File: src/rtl/branch_predictor.sv
// Dynamic branch predictor for the IF stage: static, bimodal or gshare lookup
// over a table of saturating counters, trained non-speculatively from EX.
module branch_predictor #(
  parameter int XLEN      = 64,
  parameter int IDX_BITS  = 4,
  parameter int CTR_BITS  = 2,
  parameter int HIST_BITS = 4,
  parameter int MODE      = 1,
  parameter int STAT_W    = 32
) (
  input  logic                 clk,
  input  logic                 reset,
  input  logic [XLEN-1:0]      lookup_pc,
  input  logic [31:0]          lookup_instruction,
  output logic                 predict_is_branch,
  output logic                 predict_taken,
  output logic [XLEN-1:0]      predict_target,
  output logic [IDX_BITS-1:0]  predict_index,
  input  logic                 update_valid,
  input  logic [IDX_BITS-1:0]  update_index,
  input  logic                 update_taken,
  input  logic                 update_mispredict,
  output logic [HIST_BITS-1:0] ghr_out,
  output logic [STAT_W-1:0]    stat_branches,
  output logic [STAT_W-1:0]    stat_mispredicts
);

  localparam int ENTRIES = 1 << IDX_BITS;
  localparam logic [CTR_BITS-1:0] CTR_WEAK = CTR_BITS'(1) << (CTR_BITS - 1);
  localparam logic [CTR_BITS-1:0] CTR_MAX  = '1;

  logic [CTR_BITS-1:0]  ctr_q [ENTRIES];
  logic [CTR_BITS-1:0]  ctr_d;
  logic [HIST_BITS-1:0] ghr_q, ghr_d;
  logic [STAT_W-1:0]    statBranches_q, statBranches_d;
  logic [STAT_W-1:0]    statMispredicts_q, statMispredicts_d;

  logic [IDX_BITS-1:0]  pcIdx;
  logic [IDX_BITS-1:0]  lookupIdx;
  logic [12:0]          bImm;
  logic [XLEN-1:0]      bImmExt;
  logic                 isBranch;
  logic                 takenPred;
  logic                 unusedBits;

  // The decoder only needs the opcode and the B-type immediate fields.
  assign unusedBits = ^lookup_instruction[24:12];

  always_comb begin
    pcIdx     = lookup_pc[IDX_BITS+1:2];
    lookupIdx = pcIdx;
    if (MODE == 2) begin
      lookupIdx = pcIdx ^ IDX_BITS'(ghr_q);
    end
    isBranch  = (lookup_instruction[6:0] == 7'b1100011);
    bImm      = {lookup_instruction[31], lookup_instruction[7],
                 lookup_instruction[30:25], lookup_instruction[11:8], 1'b0};
    bImmExt   = {{(XLEN-13){bImm[12]}}, bImm};
    takenPred = 1'b0;
    if (isBranch) begin
      takenPred = (MODE == 0) ? 1'b1 : ctr_q[lookupIdx][CTR_BITS-1];
    end
  end

  assign predict_is_branch = isBranch;
  assign predict_taken     = takenPred;
  assign predict_index     = lookupIdx;
  assign predict_target    = lookup_pc + (takenPred ? bImmExt : XLEN'(4));
  assign ghr_out           = ghr_q;
  assign stat_branches     = statBranches_q;
  assign stat_mispredicts  = statMispredicts_q;

  // Training values for the resolved branch; all counters saturate rather than wrap.
  always_comb begin
    ctr_d = ctr_q[update_index];
    if (update_taken) begin
      if (ctr_d != CTR_MAX) ctr_d = ctr_d + CTR_BITS'(1);
    end else begin
      if (ctr_d != '0) ctr_d = ctr_d - CTR_BITS'(1);
    end
    ghr_d = HIST_BITS'({ghr_q, update_taken});
    statBranches_d = statBranches_q;
    if (statBranches_q != '1) statBranches_d = statBranches_q + STAT_W'(1);
    statMispredicts_d = statMispredicts_q;
    if (update_mispredict && (statMispredicts_q != '1)) begin
      statMispredicts_d = statMispredicts_q + STAT_W'(1);
    end
  end

  always_ff @(posedge clk) begin
    if (reset) begin
      for (int i = 0; i < ENTRIES; i++) ctr_q[i] <= CTR_WEAK;
      ghr_q             <= '0;
      statBranches_q    <= '0;
      statMispredicts_q <= '0;
    end else if (update_valid) begin
      if (MODE != 0) ctr_q[update_index] <= ctr_d;
      ghr_q             <= ghr_d;
      statBranches_q    <= statBranches_d;
      statMispredicts_q <= statMispredicts_d;
    end
  end

endmodule

File: config.mk
export PLATFORM = asap7
export DESIGN_NAME = branch_predictor
export DESIGN_NICKNAME = d
export VERILOG_FILES = /design/src/rtl/branch_predictor.sv
export SDC_FILE = /design/constraint.sdc
export NUM_CORES = 1
export LEC_CHECK = 0
export BUFFER_PORTS_ARGS = -buffer_cell BUFx2_ASAP7_75t_R
export CORE_AREA = 1.5 1.5 19.3 28.3
export CORNER = BC
export CTS_CLUSTER_DIAMETER = 40
export DETAILED_ROUTE_END_ITERATION = 8
export DIE_AREA = 0 0 20.8 29.8
export PLACE_DENSITY = 0.66
export SETUP_SLACK_MARGIN = 20.0
export SKIP_LAST_GASP = 1
export SLEW_MARGIN = 40
export SYNTH_ARGS = -nofsm -noshare
export SYNTH_HDL_FRONTEND = slang
export SYNTH_SLANG_ARGS = --single-unit
export TNS_END_PERCENT = 50
File: constraint.sdc
# times in ps, capacitances in fF
create_clock -name clk -period 1530 [get_ports clk]
set_input_delay 306 -clock clk [delete_from_list [all_inputs] [get_ports clk]]
set_output_delay 306 -clock clk [all_outputs]
set_load 5 [all_outputs]
==> impl_metrics.yaml <==
drt:
  ant_nets: 0
  wl_per_cell_um: 2.59
  drt-vias-per-instance: 7.83
  num_vias: 14263
  drt_wl_total_mm: 4.71
  drtPass1Iterations: 4
  drt_iter0_drc: 307
  route.detailed.drc: 0
timing:
  period_needed_ps: 1072
  finalCritPeriodShare_pct: 70.1
  worstMarginPinSlew_ps: 182
  fin_tns_setup_ps: 0
  finalSetupViolCount: 0
  finalHoldViolCount: 0
  rsz0062_at_grt: "no"
  timing.fmax_mhz: 932
  report.final.slew_viol_count: 0
  slew_headroom_pct: 43.1
  fin_skew_ps: 3.13
cells_and_area:
  areaGrowthSynthToFinish_pct: 10.4
  layout-drive-gt1-share_pct: 40.2
  finalInstanceArea_sq_um: 181
  fin_cells: 1822
  antenna_cells: 0
  nets: 1727
critical_path:
  worstSetupEndpointType: "output pin"
  arrival_ps: 766
  start_kind: "input pin"
  r2r_cells: 12
  crit_fanout: 43
  crit_required_ps: 1224
  path_class: "input pin to output pin"
  rr_startpoint: "stat_mispredicts[10]$_SDFFE_PP0P_"
  regToRegSetupSlack_ps: 1164
  r2r-end: "stat_mispredicts[30]$_SDFFE_PP0P_"
synthesis:
  yosysTopAreaCell: "DFFHQNx1"
  ys_types: 43
  yosys_register_bits: 100
  synthCells: 1485
  avgSynthCellArea_sq_um: 0.110
  synth.most_common_cell: "INVx1"
  async_flop_share_pct: 0
  syn_area_sq_um: 164
  yosysSeqAreaShare_pct: 17.8
  synth_ff_type: "DFFHQNx1"
  synth_area_leaders: "DFFHQNx1 18%, XNOR2x2 10%, AND3x1 6.1%"
  yosysTopAreaCellShare_pct: 17.8
  syn_nets: 1591
  ys_warn_count: 1
  synth_commonest_cells: "181 x INVx1, 114 x AND3x1, 105 x XNOR2x2, 100 x DFFHQNx1, 97 x NAND2x1"
clocking:
  cts_root_buffer: "BUFx8"
  cts_tree: "built"
  post_cts_hold_buffer_count: 0
  cts_resized: 0
  clkTransAtPathRegs_ps: 15
  clk_latency_ps: 43
  cts_setup_buffers: 0
  cts_sinks: 100
  h-tree-depth: 3
  cts_buffers: 9
  clockBufferDepth: 2
die:
  die_w_um: 20.8
  die_h_um: 29.8
  initial_core_util_pct: 34.8
  die-area_sq_um: 620
  coreArea_sq_um: 470
  io-pin-count: 243
  placementRows: 98
placement:
  portBuffers: 227
  placedCellCount: 1806
  hpwl_mm: 3.84
  routabilityCongestion: 0.622
  placed_cell_area_sq_um: 178
min_path:
  min_from: "stat_branches[31]$_SDFFE_PP0P_"
  hp-class: "flop to flop"
  hold_path_depth: 1
  hold_end: "stat_branches[31]$_SDFFE_PP0P_"
global_routing:
  grt_first_pass_wirelength_mm: 6.97
  grt.overflow.total: 0
  grt_max_degree: 68
  grtUsageTotal_pct: 8.72
  grt_pass1_vias: 12876
power_and_ir_drop:
  p_leak_uw: 0.127
  ir_drop_mv: 0.926
  cellPowerDensity_mw_per_mm2: 1410
outcome:
  status: "completed"
flow_run:
  maxCapViolCount: 0
layer usage:
layer	up-vias	wire, um	global-route usage [%]
M7	-	0	0
M6	0	0	0
M5	0	171	2.34
M4	113	566	3.55
M3	971	2390	19.3
M2	7700	1590	17.0
M1	5479	-	-
sequential cells by signal, indices dropped and copies added (netlist names):
| register | flops |
|---|---|
| ctr_q | 32 |
| ghr_out | 4 |
| stat_branches | 32 |
| stat_mispredicts | 32 |
worst max path at each step:
stage | from | to | slack (ps) | cells after the start
floorplan | lookup_pc[4] | predict_target[59] | 539 | 17
global placement | lookup_pc[5] | predict_target[45] | 465 | 14
detailed placement | lookup_pc[5] | predict_target[45] | 462 | 14
CTS | lookup_pc[5] | predict_target[45] | 463 | 14
global route | lookup_pc[5] | predict_target[45] | 446 | 14
finish | lookup_pc[5] | predict_target[45] | 458 | 14
placed cells by master (no fill, tap or decap), drive strengths merged, types with 2 or more instances in the layout:
cell | Yosys | routed
AO22 | 6 | 6
OR2 | 54 | 54
OA33 | 2 | 2
DFFHQN | 100 | 100
OA21 | 69 | 69
NAND3 | 2 | 2
AO21 | 97 | 97
OAI21 | 34 | 34
OR3 | 79 | 79
OR4 | 79 | 79
AND2 | 82 | 82
AO221 | 13 | 13
BUF | 105 | 243
AO31 | 5 | 5
XOR2 | 14 | 14
MAJ | 12 | 12
INV | 181 | 184
NOR2 | 44 | 44
AND5 | 31 | 31
AO33 | 6 | 6
NAND2 | 97 | 97
NOR3 | 8 | 8
XNOR2 | 116 | 116
OR5 | 11 | 11
OA211 | 42 | 42
AO32 | 19 | 19
OA22 | 2 | 2
AND3 | 115 | 115
OA222 | 4 | 4
AND4 | 25 | 25
OAI22 | 8 | 8
AOI21 | 14 | 14
AOI211 | 6 | 6
layout make-up:
| cell class | count | area [sq um] |
|---|---|---|
| clock inverter | 3 | 0.277 |
| fill | 2390 | 290 |
| inverter | 181 | 7.92 |
| sequential | 100 | 29.2 |
| tap | 196 | 5.72 |
| timing repair buffer | 230 | 16.8 |
| clock buffer | 13 | 2.55 |
| multi-input combinational | 1099 | 118 |
critical path, stage by stage:
cell and delay [ps]:
BUFx2 27, INVx1 42, OR4x1 35, OA33x2 65
BUFx3 52, XNOR2x2 31, AND2x2 18, AND2x2 17
OA211x2 31, OAI21x1 22, OA21x2 27, NOR3x1 13
OR4x1 29, BUFx2 21
through the flow:
| stage | worst slack [ps] | hold slack [ps] | power (uW) | util (%) |
|---|---|---|---|---|
| 2_1_floorplan | 539 | 37.2 | 160 | - |
| 3_3_place_gp | 465 | 38.5 | 174 | 37.8 |
| 3_5_place_dp | 462 | 39.2 | 175 | 37.8 |
| 4_1_cts | 463 | 39.5 | 255 | 38.4 |
| 5_1_grt | 446 | 40.8 | 260 | 38.4 |
| 6_report | 458 | 39.8 | 254 | 38.4 |
logic make-up (layout without fill, tap and decap cells):
family	after synthesis	after routing	synth area share, %
xor gates and xnor gates	130	130	12.8
AOI/OAI and AO/OA	329	329	22.6
adders and majority gates	13	13	1.09
and+or+nand+nor	627	627	35.7
DFF	100	100	17.8
buffers and inverters	286	427	9.96
report_power, final:
group | switching, uW | internal (uW) | total (uW) | leakage [uW]
Combinational | 41.4 | 29.0 | 70.5 | 0.109
Clock | 36.6 | 46.3 | 82.9 | 0.00254
Sequential | 1.02 | 99.9 | 101 | 0.0158
No activity file was read; power rests on OpenSTA's default activity.
